## src/rtl/matmul_seq_ctrl.sv

```systemverilog
// Sequencer for a DIM x DIM C = A*B pass: walks i/j/k loops, drives operand/result addresses and MAC strobes.
// Optional cycle counter output is enabled by defining MATMUL_CYC_CNT_EN.
module matmul_seq_ctrl #(
  parameter  int DIM = 3,
  localparam int AW  = $clog2(DIM * DIM)
) (
  input  logic          clk,
  input  logic          rst,
  input  logic          start,
  input  logic          hold,
  output logic [AW-1:0] addr_a,
  output logic [AW-1:0] addr_b,
  output logic [AW-1:0] addr_c,
  output logic          mac_clr,
  output logic          mac_en,
  output logic          c_we,
  output logic          busy,
  output logic          done
`ifdef MATMUL_CYC_CNT_EN
  ,
  output logic [15:0]   cyc_cnt
`endif
);

  localparam int            CW   = (DIM > 2) ? $clog2(DIM) : 1;
  localparam logic [CW-1:0] LAST = CW'(DIM - 1);

  typedef enum logic [1:0] {
    IDLE  = 2'd0,
    RUN   = 2'd1,
    WRITE = 2'd2,
    DONE  = 2'd3
  } state_t;

  state_t        state_q, state_d;
  logic [CW-1:0] i_q, i_d;
  logic [CW-1:0] j_q, j_d;
  logic [CW-1:0] k_q, k_d;
  logic [AW-1:0] addr_a_q, addr_a_d;
  logic [AW-1:0] addr_b_q, addr_b_d;
  logic [AW-1:0] addr_c_q, addr_c_d;
  logic          mac_clr_q, mac_clr_d;
  logic          busy_q, busy_d;
  logic          done_q, done_d;

  function automatic logic [AW-1:0] addr_of(input logic [CW-1:0] row, input logic [CW-1:0] col);
    return AW'(DIM) * AW'(row) + AW'(col);
  endfunction

  always_comb begin
    state_d = state_q;
    i_d     = i_q;
    j_d     = j_q;
    k_d     = k_q;
    case (state_q)
      IDLE: begin
        if (start) begin
          state_d = RUN;
          i_d     = '0;
          j_d     = '0;
          k_d     = '0;
        end
      end
      RUN: begin
        if (!hold) begin
          if (k_q == LAST) begin
            k_d     = '0;
            state_d = WRITE;
          end else begin
            k_d = k_q + 1'b1;
          end
        end
      end
      WRITE: begin
        if (!hold) begin
          state_d = RUN;
          if (j_q == LAST) begin
            j_d = '0;
            if (i_q == LAST) begin
              i_d     = '0;
              state_d = DONE;
            end else begin
              i_d = i_q + 1'b1;
            end
          end else begin
            j_d = j_q + 1'b1;
          end
        end
      end
      DONE: begin
        state_d = IDLE;
      end
      default: begin
        state_d = IDLE;
      end
    endcase
  end

  // Registered outputs follow the next state; addresses only move while the pass is active.
  always_comb begin
    busy_d    = (state_d == RUN) || (state_d == WRITE);
    done_d    = (state_d == DONE);
    mac_clr_d = (state_d == RUN) && (k_d == '0);
    addr_a_d  = addr_a_q;
    addr_b_d  = addr_b_q;
    addr_c_d  = addr_c_q;
    if (busy_d) begin
      addr_a_d = addr_of(i_d, k_d);
      addr_b_d = addr_of(k_d, j_d);
      addr_c_d = addr_of(i_d, j_d);
    end
  end

  always_ff @(posedge clk or negedge rst) begin
    if (!rst) begin
      state_q   <= IDLE;
      i_q       <= '0;
      j_q       <= '0;
      k_q       <= '0;
      addr_a_q  <= '0;
      addr_b_q  <= '0;
      addr_c_q  <= '0;
      mac_clr_q <= 1'b0;
      busy_q    <= 1'b0;
      done_q    <= 1'b0;
    end else begin
      state_q   <= state_d;
      i_q       <= i_d;
      j_q       <= j_d;
      k_q       <= k_d;
      addr_a_q  <= addr_a_d;
      addr_b_q  <= addr_b_d;
      addr_c_q  <= addr_c_d;
      mac_clr_q <= mac_clr_d;
      busy_q    <= busy_d;
      done_q    <= done_d;
    end
  end

  // Strobes must drop in the same cycle hold rises, so they gate the registered state with hold.
  assign mac_en  = (state_q == RUN) && !hold;
  assign c_we    = (state_q == WRITE) && !hold;
  assign addr_a  = addr_a_q;
  assign addr_b  = addr_b_q;
  assign addr_c  = addr_c_q;
  assign mac_clr = mac_clr_q;
  assign busy    = busy_q;
  assign done    = done_q;

`ifdef MATMUL_CYC_CNT_EN
  logic [15:0] cyc_cnt_q, cyc_cnt_d;

  always_comb begin
    cyc_cnt_d = cyc_cnt_q;
    if ((state_q == IDLE) && start) begin
      cyc_cnt_d = '0;
    end else if (((state_q == RUN) || (state_q == WRITE)) && (cyc_cnt_q != 16'hFFFF)) begin
      cyc_cnt_d = cyc_cnt_q + 16'd1;
    end
  end

  always_ff @(posedge clk or negedge rst) begin
    if (!rst) begin
      cyc_cnt_q <= '0;
    end else begin
      cyc_cnt_q <= cyc_cnt_d;
    end
  end

  assign cyc_cnt = cyc_cnt_q;
`endif

endmodule

```

## config.mk

```make
export PLATFORM = asap7
export DESIGN_NAME = matmul_seq_ctrl
export DESIGN_NICKNAME = d
export VERILOG_FILES = /design/src/rtl/matmul_seq_ctrl.sv
export SDC_FILE = /design/constraint.sdc
export NUM_CORES = 1
export LEC_CHECK = 0
export ABC_AREA = 1
export BUFFER_PORTS_ARGS = -buffer_cell BUFx3_ASAP7_75t_R
export CAP_MARGIN = 10
export CORE_MARGIN = 1
export CORE_UTILIZATION = 35
export CORNER = TC
export DETAILED_ROUTE_END_ITERATION = 12
export GPL_TIMING_DRIVEN = 0
export HOLD_SLACK_MARGIN = 6.0
export PLACE_DENSITY = 0.51
export SLEW_MARGIN = 25
export SYNTH_ARGS = -nofsm -noshare
export SYNTH_HDL_FRONTEND = slang
export SYNTH_SLANG_ARGS = --single-unit
```

## constraint.sdc

```tcl
# times in ps, capacitances in fF
create_clock -name clk -period 470 [get_ports clk]
set_input_delay 23.5 -clock clk [delete_from_list [all_inputs] [get_ports clk]]
set_output_delay 23.5 -clock clk [all_outputs]
set_load 2 [all_outputs]
```

# Word level (Yosys, flattened, before mapping)
# Index checks and enable logic that the tools add are counted.
# op_classes
addsub	6
mul	2
n_eq_ne	9
mux	20
n_reduce_logical	7
# op_table
cell	n
$mux W2	16
$eq A2 B2 Y1 const B	7
$add A4 B2 Y4	3
$pmux W2 S2	3
$mul A2 B2 Y4 const A	2
$pmux W2 S4	1
$add A2 B1 Y2 const B	3
$eq A2 B1 Y1 const B	2
$logic_not A2 Y1	2
$logic_and A1 B1 Y1	3
$logic_not A1 Y1	1
$logic_or A1 B1 Y1	1
# word_totals
register_bits	23
input_bits	4
output_inout_bits	17
elab_cells	54

# Longest topological paths before layout
# Gate-level depths: netlist of the first run.
# logic_depth
depth_word	7
ltp_mapped	12
mapped_depth_nobuf	10

# Least setup slack after synthesis of the first run
# OpenSTA, ideal clock, no wires.
# synth_timing
kind	reg2reg
startpoint	register state_q[1]
endpoint	register addr_b_q[2] (netlist: addr_b[2])
setup_ps	21.8
arrival_ps	342.0
required_time_ps	448.2
slack_ps	106.2
path_stages_with_launch	10
n_path_buf	0
synth_period_minus_slack_ps	363.8
path_cell_list	DFFASRHQNx1 INVx2 NAND2x2 NOR2x2 NAND2x1 AOI22x1 FAx1 OR3x1 AO21x1 NAND2x1
# synth_via
elab_cells_between_ends	16
classes_between	1 x add/sub; 1 x mul; 5 x eq/ne; 7 x mux; 2 x reduce/logical
# synth_rtl
item	line	source
from (decl)	35	state_t state_q, state_d;
from (signal assigned)	127	state_q <= state_d;
$eq A2 B2 Y1 or $logic_not A2 Y1 (tied branches)	55	case (state_q)
$pmux W2 S2 *	55	
named net j_d[1]	37	logic [CW-1:0] j_q, j_d;
$add A4 B2 Y4 *	47	return AW'(DIM) * AW'(row) + AW'(col);
to (signal assigned)	132	addr_b_q <= addr_b_d;
to (decl)	40	logic [AW-1:0] addr_b_q, addr_b_d;
# Mark *: on every way through the listed nets, which the timed path passes. The rest lies on a longest branch.
# A chain may end at the register's enable or synchronous reset.

# Final worst setup path of the first run
# Same ends and word-level chain as after synthesis.

==> results of run 1 <==
==> where the power goes <==
part / total (mW) / switching (mW) / internal, mW
combinational: 0.184 / 0.103 / 0.0815
sequential: 0.0758 / 0.0123 / 0.0635
clock: 0.0341 / 0.0186 / 0.0155
total: 0.294 / 0.134 / 0.161
==> worst max-delay path, delay by kind of cell (launching register included) <==
kind / cells / cell delay, ps
DFF: 1 / 88
adders and majority gates: 1 / 69
AOI/OAI and AO/OA: 2 / 61
buffers and inverters: 1 / 25
and+or+nand+nor: 5 / 133
==> path summary, 6_finish.rpt <==
kind	slack (ps)	startpoint	to	depth (start not counted)
max reg2reg	77	state_q[1]$_DFF_PN0_	addr_b[2]$_DFFE_PN0P_	9
min reg2reg	55	addr_b[1]$_DFFE_PN0P_	addr_b[1]$_DFFE_PN0P_	1
min	13	rst	addr_c[0]$_DFFE_PN0P_	3
min in group clk	17	hold	state_q[1]$_DFF_PN0_	4
max	77	state_q[1]$_DFF_PN0_	addr_b[2]$_DFFE_PN0P_	9
max in group asynchronous	430	rst	mac_clr$_DFF_PN0_	3
==> sequential cells by signal, indices dropped and copies added, names as in the netlist <==
register / flops
state_q: 2
addr_a: 4
addr_b: 4
busy: 1
done: 1
j_q: 2
i_q: 2
addr_c: 4
k_q: 2
mac_clr: 1
==> per-layer routing <==
metal	global-route usage	part of all wire	vias to the layer above
M1	-	-	650
M2	0.129	0.44	900
M3	0.107	0.49	64
M4	0.0130	0.052	15
M5	0.0101	0.016	0
M6	0	0	0
M7	0	0	-
==> synthesized netlist by cell type <==
cell type	count	area [um^2]
INVx2	4	0.233
INVx1	31	1.36
AND4x1	2	0.204
OAI22x1	1	0.146
AOI22x1	1	0.146
AO21x1	6	0.525
FAx1	1	0.204
NAND2x2	2	0.292
AOI21x1	14	1.63
INVx3	1	0.0729
BUFx2	1	0.0729
AO32x1	1	0.117
NAND3x1	3	0.481
NOR3x1	3	0.481
BUFx3	1	0.0875
OR4x1	1	0.102
TIEHIx1	1	0.0437
DFFASRHQNx1	23	8.72
XOR2x2	5	0.802
BUFx6f	4	0.583
NAND3x2	1	0.292
NOR2x2	4	0.583
AND3x4	1	0.204
NAND2x1	20	1.75
AND3x1	4	0.350
AO21x2	6	0.612
BUFx12f	1	0.262
OAI21x1	15	1.75
NOR2x1	20	1.75
OR3x1	2	0.175
AOI211x1	2	0.350
OA21x2	2	0.204
==> kinds of logic after synthesis <==
logic type	share of synthesized area
and+or+nand+nor	0.271
xor gates and xnor gates	0.0326
other	0.00178
buffers and inverters	0.109
DFF	0.355
AOI/OAI and AO/OA	0.223
adders and majority gates	0.00830
==> layout make-up <==
| type | instances | area, um^2 | share of cell area |
|---|---|---|---|
| timing repair buffer | 21 | 1.81 | 0.0612 |
| sequential | 23 | 8.72 | 0.295 |
| tap | 60 | 1.75 | 0.0593 |
| tie | 23 | 1.01 | 0.0341 |
| buffer | 7 | 1.01 | 0.0341 |
| multi-input combinational | 117 | 13.2 | 0.445 |
| clock buffer | 4 | 0.423 | 0.0143 |
| inverter | 36 | 1.66 | 0.0563 |
==> through the flow <==
stage / total power [mW] / utilization
floorplan: 0.231 / -
global placement: 0.264 / 0.430
detailed placement: 0.264 / 0.430
CTS: 0.298 / 0.438
global route: 0.308 / 0.438
finish: 0.294 / 0.438
==> repair_timing <==
| action | in CTS | in global routing |
|---|---|---|
| hold endpoints to repair | 23 | 0 |
| setup buffers | 0 | 0 |
| setup endpoints to repair | 0 | 0 |
| hold buffers | 2 | 0 |
==> cells in the final DEF, fill, tap and decap left out <==
cell type	n
AOI211x1	2
AOI22x1	1
AO32x1	1
BUFx3	20
OR3x1	2
AO21x2	6
AND3x1	4
NAND2x1	20
FAx1	1
INVx3	1
BUFx12f	1
INVx1	31
NOR3x1	3
AO21x1	6
NOR2x2	4
NAND3x2	1
BUFx2	6
INVx2	4
AND3x4	1
AND4x1	2
NOR2x1	20
AOI21x1	14
OA21x2	2
DFFASRHQNx1	23
NAND3x1	3
OAI21x1	15
OR4x1	1
XOR2x2	5
BUFx6f	4
NAND2x2	2
TIEHIx1	23
OAI22x1	1
BUFx10	1
==> results.sh, run 1 <==
export IMPL_h_tree_depth=1
export IMPL_period_minus_slack_ps=393
export IMPL_cp_common_cell="NAND2x1"
export IMPL_port_buffers=19
export IMPL_wl_per_cell_um=1.52
export IMPL_rsz0062_at_grt="no"
export IMPL_slew_headroom=0.680
export IMPL_grt_pass1_wl_um=741
export IMPL_avgSynthCellArea_um2=0.134
export IMPL_critPathRequiredTime_ps=505
export IMPL_clock_root_buffer="BUFx2"
export IMPL_synth_distinct_cells=32
export IMPL_cts_repair_resized=0
export IMPL_yosysSeqAreaShare=0.355
export IMPL_critPathKind="flop to flop"
export IMPL_vias_per_cell=5.60
export IMPL_stdcell_count=291
export IMPL_ant_nets=0
export IMPL_clk_latency_ps=50
export IMPL_drv_slew=0
export IMPL_m4_length_um=23
export IMPL_placementRows=30
export IMPL_drcViolationCount=0
export IMPL_grt_start_max_net_pins=24
export IMPL_areaGrowthSynthToFinish_pct=20.1
export IMPL_grt_pass1_vias=1562
export IMPL_holdCritPathClass="input port to asynchronous set/reset pin"
export IMPL_syn_cell_area_um2=24.6
export IMPL_status="finished, final reports clean"
export IMPL_worstPathCellList="INVx2 > NAND2x2 > NOR2x2 > NAND2x1 > AOI22x1 > FAx1 > OR3x1 > AO21x1 > NAND2x1"
export IMPL_min_period_over_period=0.837
export IMPL_worstPathArrival_ps=428
export IMPL_antennaDiodeCount=0
export IMPL_ios=21
export IMPL_tns_ps=0
export IMPL_m2_length_um=194
export IMPL_core_region_area_um2=67.4
export IMPL_post_place_ws_ps=74.9
export IMPL_layout_nets=237
export IMPL_clock_sinks=23
export IMPL_die_area_um2=108
export IMPL_crit_fanout=6
export IMPL_ir_worst_vdd_uv=2050
export IMPL_leakage_nw=22.7
export IMPL_start_util=0.365
export IMPL_grtUsageTotal=0.0534
export IMPL_cap_violations=0
export IMPL_drive_gt1_frac=0.251
export IMPL_via_count=1629
export IMPL_hold_viol=0
export IMPL_clk_pin_slew_ps=43
export IMPL_final_area_um2=29.5
export IMPL_dr_pass1_iters=3
export IMPL_gp_congestion=0.511
export IMPL_synth_warnings=1
export IMPL_tightestPinTransition_ps=102
export IMPL_numCtsBuffers=3
export IMPL_setup_ws_ps=76.7
export IMPL_synth_cells=184
export IMPL_grt_overflow_total=0
export IMPL_fmax_mhz=2540
export IMPL_cp_end_kind="flop"
export IMPL_dp_cells=285
export IMPL_slowest_stage="DFFASRHQNx1"
export IMPL_holdWs_ps=12.6
export IMPL_cp_slowest_stage_delay_ps=88
export IMPL_cts_tree="built"
export IMPL_clock_skew_ps=5.34
export IMPL_die_h_um=10.4
export IMPL_cts_buffer_depth=2
export IMPL_place_area_um2=29.0
export IMPL_cp_start_kind="flop"
export IMPL_totalWireLength_um=441
export IMPL_fillers=395
export IMPL_ys_ff_latch=23
export IMPL_powerDensity_mw_per_mm2=9970
export IMPL_dp_hpwl_um=339
export IMPL_wl_m3_um=216
export IMPL_finalSetupViolCount=0
export IMPL_drt_initial_drc_count=8
export IMPL_die_x_um=10.4
(Power assumes the default switching activity.)
==> run 2: changes to the inputs <==
==> constraint.sdc (replaced) <==
# times in ps, capacitances in fF
create_clock -name clk -period 405 [get_ports clk]
set_input_delay 20.25 -clock clk [delete_from_list [all_inputs] [get_ports clk]]
set_output_delay 20.25 -clock clk [all_outputs]
set_load 2 [all_outputs]
==> run 2 against run 1 <==
Against the previous run:
- utilization increased by 0.39 points
- via count increased by 0.86%
- sequential share of layout area decreased by 0.26 points
==> results.sh, run 2 (synthesis gave the netlist of run 1 again) <==
export IMPL_status="finished, final reports clean"
export IMPL_die_area_um2=108
export IMPL_cap_violations=0
export IMPL_grt_overflow_total=0
export IMPL_numCtsBuffers=3
export IMPL_grtUsageTotal=0.0534
export IMPL_totalWireLength_um=441
export IMPL_fillers=393
export IMPL_clock_skew_ps=5.02
export IMPL_drv_slew=0
export IMPL_m4_length_um=21
export IMPL_post_place_ws_ps=9.91
export IMPL_clk_latency_ps=50
export IMPL_dp_hpwl_um=339
export IMPL_cts_repair_resized=0
export IMPL_critPathKind="flop to flop"
export IMPL_antennaDiodeCount=0
export IMPL_finalSetupViolCount=0
export IMPL_cts_buffer_depth=2
export IMPL_cp_start_kind="flop"
export IMPL_wl_m3_um=219
export IMPL_period_minus_slack_ps=385
export IMPL_die_x_um=10.4
export IMPL_clock_sinks=23
export IMPL_worstPathArrival_ps=420
export IMPL_stdcell_count=294
export IMPL_placementRows=30
export IMPL_clk_pin_slew_ps=42
export IMPL_grt_pass1_wl_um=741
export IMPL_via_count=1643
export IMPL_final_cell_mix="31 x INVx1, 23 x BUFx3, 23 x DFFASRHQNx1, 23 x TIEHIx1"
export IMPL_crit_fanout=7
export IMPL_drcViolationCount=0
export IMPL_cp_end_kind="flop"
export IMPL_multi_input_area_um2=13.2
export IMPL_start_util=0.365
export IMPL_clock_root_buffer="BUFx2"
export IMPL_vias_per_cell=5.59
export IMPL_tightestPinTransition_ps=102
export IMPL_setup_ws_ps=19.8
export IMPL_critPathRequiredTime_ps=439
export IMPL_h_tree_depth=1
export IMPL_cts_tree="built"
export IMPL_ios=21
export IMPL_powerDensity_mw_per_mm2=11500
export IMPL_wl_per_cell_um=1.50
export IMPL_ant_nets=0
export IMPL_die_h_um=10.4
export IMPL_leakage_nw=23.3
export IMPL_layout_commonest_cell="INVx1"
export IMPL_dp_cells=285
export IMPL_layout_nets=240
export IMPL_tns_ps=0
export IMPL_hold_viol=0
export IMPL_holdCritPathClass="input port to asynchronous set/reset pin"
export IMPL_port_buffers=19
export IMPL_dr_pass1_iters=4
export IMPL_gp_congestion=0.511
export IMPL_grt_start_max_net_pins=24
export IMPL_fmax_mhz=2600
export IMPL_drive_gt1_frac=0.261
export IMPL_m2_length_um=193
export IMPL_areaGrowthSynthToFinish_pct=21.2
export IMPL_min_period_over_period=0.951
export IMPL_ir_worst_vdd_uv=2380
export IMPL_grt_pass1_vias=1562
export IMPL_slew_headroom=0.681
export IMPL_seq_area_um2=8.72
export IMPL_rsz0062_at_grt="no"
export IMPL_drt_initial_drc_count=4
export IMPL_core_region_area_um2=67.4
-- run 2: changes by cell type in the layout (fill, tap and decap cells not counted) --
cell,delta
BUFx3,+3
-- run 2: what timing repair did --
item / 4_1_cts / 5_1_grt
setup endpoints to repair: 0 / 1
endpoints found under the hold margin: 23 / 0
hold buffers: 2 / 0
setup buffers: 0 / 3
-- run 2: worst paths after layout --
check / slack [ps] / from / to / cells after the start
worst max register to register: 20 / state_q[1]$_DFF_PN0_ / addr_b[2]$_DFFE_PN0P_ / 9
worst min-delay path: 10 / rst / addr_a[2]$_DFFE_PN0P_ / 3
min in group clk: 14 / hold / state_q[1]$_DFF_PN0_ / 4
max in group asynchronous: 368 / rst / mac_clr$_DFF_PN0_ / 3
worst min register to register: 55 / addr_b[1]$_DFFE_PN0P_ / addr_b[1]$_DFFE_PN0P_ / 1
worst max-delay path: 20 / state_q[1]$_DFF_PN0_ / addr_b[2]$_DFFE_PN0P_ / 9
-- run 2: critical path, stage by stage, from the launching register on --
cell and delay (ps):
DFFASRHQNx1 84, BUFx3 31, AND3x1 25, OA21x2 29, AOI21x1 34, INVx1 28, FAx1 61, OR3x1 40
AO21x1 26, NAND2x1 10
-- run 2: area by class of cell --
type                            count  share of cell area
Buffer                              7              0.0338
Multi-Input combinational cell    117               0.442
Clock buffer                        4              0.0142
Timing Repair Buffer               24              0.0695
Inverter                           36              0.0558
Tie cell                           23              0.0338
Tap cell                           60              0.0587
Sequential cell                    23               0.293
-- run 2: layer usage --
layer,track usage,up-vias,part of all wire
M7,0,-,0
M3,0.107,66,0.50
M2,0.129,906,0.44
M6,0,0,0
M4,0.0130,15,0.048
M1,-,656,-
M5,0.0101,0,0.016
-- run 2: report_power, final --
group	internal, mW	switching [mW]
sequential	0.0737	0.0141
clock	0.0180	0.0214
combinational	0.0968	0.120
total	0.189	0.155
-- run 2: metrics by stage --
stage | power (mW) | hold WS (ps) | utilization | area (um^2)
CTS | 0.346 | 10.8 | 0.438 | 29.5
finish | 0.344 | 9.58 | 0.442 | 29.8
global placement | 0.306 | 31.3 | 0.430 | 29.0
floorplan | 0.268 | -0.913 | - | 25.5
global route | 0.360 | 11.8 | 0.442 | 29.8
detailed placement | 0.306 | 31.1 | 0.430 | 29.0
==> run 3: changes to the inputs <==
--- a/config.mk
+++ b/config.mk
@@ -14,7 +14,7 @@
 export DETAILED_ROUTE_END_ITERATION = 12
 export GPL_TIMING_DRIVEN = 0
 export HOLD_SLACK_MARGIN = 6.0
-export PLACE_DENSITY = 0.51
+export PLACE_DENSITY = 0.53
 export SLEW_MARGIN = 25
 export SYNTH_ARGS = -nofsm -noshare
 export SYNTH_HDL_FRONTEND = slang
==> constraint.sdc (replaced) <==
# times in ps, capacitances in fF
create_clock -name clk -period 315 [get_ports clk]
set_input_delay 15.75 -clock clk [delete_from_list [all_inputs] [get_ports clk]]
set_output_delay 15.75 -clock clk [all_outputs]
set_load 2 [all_outputs]
==> run 3 against run 2 <==
Against the previous run:
- the run now ends with negative setup slack unresolved
- clock power is 32% higher
- sequential share of layout area is 3.7 points lower
- first-iteration DRC count grew to 4.5 times the previous value
- maximum frequency is 15% higher
==> results.sh, run 3 (synthesis gave the netlist of run 1 again) <==
export IMPL_via_count=1824
export IMPL_cp_slowest_stage_delay_ps=77
export IMPL_die_x_um=10.4
export IMPL_holdWs_ps=16.3
export IMPL_hold_viol=0
export IMPL_areaGrowthSynthToFinish_pct=38.6
export IMPL_setup_ws_ps=-18.6
export IMPL_r2r_slack_ps=-19
export IMPL_clk_latency_ps=50
export IMPL_cap_violations=0
export IMPL_clock_sinks=23
export IMPL_dp_hpwl_um=333
export IMPL_min_period_over_period=1.06
export IMPL_tns_ps=-37.3
export IMPL_drcViolationCount=0
export IMPL_cp_common_cell="NAND2x2"
export IMPL_critPathRequiredTime_ps=350
export IMPL_tightestPinTransition_ps=103
export IMPL_die_h_um=10.4
export IMPL_clock_root_buffer="BUFx2"
export IMPL_drv_slew=0
export IMPL_stdcell_count=329
export IMPL_holdPathStages=4
export IMPL_fmax_mhz=3000
export IMPL_ant_nets=0
export IMPL_final_cell_mix="50 x BUFx3, 29 x INVx1, 23 x DFFASRHQNx1, 23 x TIEHIx1, 18 x NAND2x1"
export IMPL_place_area_um2=29.0
export IMPL_finalSetupViolCount=3
export IMPL_final_core_util=0.506
export IMPL_gp_congestion=0.514
export IMPL_core_region_area_um2=67.4
export IMPL_holdCritPathClass="input port to flop"
export IMPL_totalWireLength_um=494
export IMPL_grt_overflow_total=0
export IMPL_dr_pass1_iters=3
export IMPL_cts_buffer_depth=2
export IMPL_r2r_start="state_q[1]$_DFF_PN0_"
export IMPL_violations="negative setup slack"
export IMPL_cp_end_kind="flop"
export IMPL_powerDensity_mw_per_mm2=15000
export IMPL_port_buffers=19
export IMPL_rsz0062_at_grt="yes"
export IMPL_placementRows=30
export IMPL_layout_nets=275
export IMPL_finalPower_mw=0.511
export IMPL_layout_commonest_cell="BUFx3"
export IMPL_critPathKind="flop to flop"
export IMPL_ios=21
export IMPL_cts_tree="built"
export IMPL_clock_skew_ps=4.64
export IMPL_grt_pass1_wl_um=800
export IMPL_final_area_um2=34.1
export IMPL_leakage_nw=31.2
export IMPL_dp_cells=285
export IMPL_wl_per_cell_um=1.50
export IMPL_slew_headroom=0.678
export IMPL_hold_path_endpoint="k_q[0]$_DFF_PN0_"
export IMPL_hold_path_startpoint="hold"
export IMPL_antennaDiodeCount=0
export IMPL_vias_per_cell=5.54
export IMPL_slowest_stage="DFFASRHQNx1"
export IMPL_h_tree_depth=1
export IMPL_worstPathCellList="INVx2 > NAND2x2 > NOR2x2 > NAND2x2 > AOI22x1 > FAx1 > OR3x1 > AO21x1 > NAND2x1"
export IMPL_clk_pin_slew_ps=43
export IMPL_ff2ff_path_depth=9
export IMPL_ir_worst_vdd_uv=3350
export IMPL_drive_gt1_frac=0.409
export IMPL_period_minus_slack_ps=334
export IMPL_grt_pass1_vias=1705
export IMPL_start_util=0.365
export IMPL_reg2reg_to="addr_b[2]$_DFFE_PN0P_"
export IMPL_crit_fanout=4
export IMPL_die_area_um2=108
export IMPL_worstPathArrival_ps=369
export IMPL_grt_start_max_net_pins=24
export IMPL_status="complete, but fails checks"
export IMPL_drt_initial_drc_count=18
export IMPL_numCtsBuffers=3
export IMPL_grtUsageTotal=0.0570
export IMPL_cp_start_kind="flop"
export IMPL_post_place_ws_ps=-66.8
## run 3: final cells by class
class | instances | area, um^2
Fill cell | 387 | 33.3
Multi-Input combinational cell | 117 | 14.0
Inverter | 36 | 1.74
Tie cell | 23 | 1.01
Clock buffer | 4 | 0.423
Timing Repair Buffer | 60 | 5.57
Tap cell | 60 | 1.75
Buffer | 6 | 0.860
Sequential cell | 23 | 8.72
## run 3: repair_timing
action,CTS,global route
hold endpoints to repair,23,0
gates resized for setup,12,13
pin swaps,12,26
setup buffers,23,14
hold buffers,3,0
cloned,2,0
endpoints found under the setup margin,13,12
## run 3: worst max-delay path by stage
stage,start,end,slack (ps),cells past startpoint
after floorplan,state_q[1]$_DFF_PN0_,addr_b[2]$_DFFE_PN0P_,-41,9
after global placement,state_q[1]$_DFF_PN0_,addr_b[2]$_DFFE_PN0P_,-66,9
after detailed placement,state_q[1]$_DFF_PN0_,addr_b[2]$_DFFE_PN0P_,-67,9
after CTS,state_q[1]$_DFF_PN0_,addr_b[2]$_DFFE_PN0P_,-20,9
after global routing,state_q[1]$_DFF_PN0_,addr_b[2]$_DFFE_PN0P_,-29,9
final,state_q[1]$_DFF_PN0_,addr_b[2]$_DFFE_PN0P_,-19,9
## run 3: power by group
group          switching (mW)  internal [mW]  total, mW  leakage, nW
combinational           0.179          0.170      0.349         27.2
clock                  0.0290         0.0232     0.0522        0.512
sequential             0.0154         0.0947      0.110         3.52
## run 3: critical path, delay by kind of cell, from the launching register on
family	cells	cell delay [ps]
flip-flops	1	77
AND/OR/NAND/NOR	5	111
AO/OA/AOI/OAI	2	46
adder cells (fa/ha/maj)	1	62
buffers and inverters	1	20
## run 3: routing by layer
| metal | up-vias | wire [um] | GRT usage |
|---|---|---|---|
| M5 | 0 | 7 | 0.0128 |
| M4 | 14 | 21 | 0.0104 |
| M1 | 724 | - | - |
| M6 | 0 | 0 | 0 |
| M2 | 1029 | 203 | 0.128 |
| M7 | - | 0 | 0 |
| M3 | 57 | 262 | 0.123 |
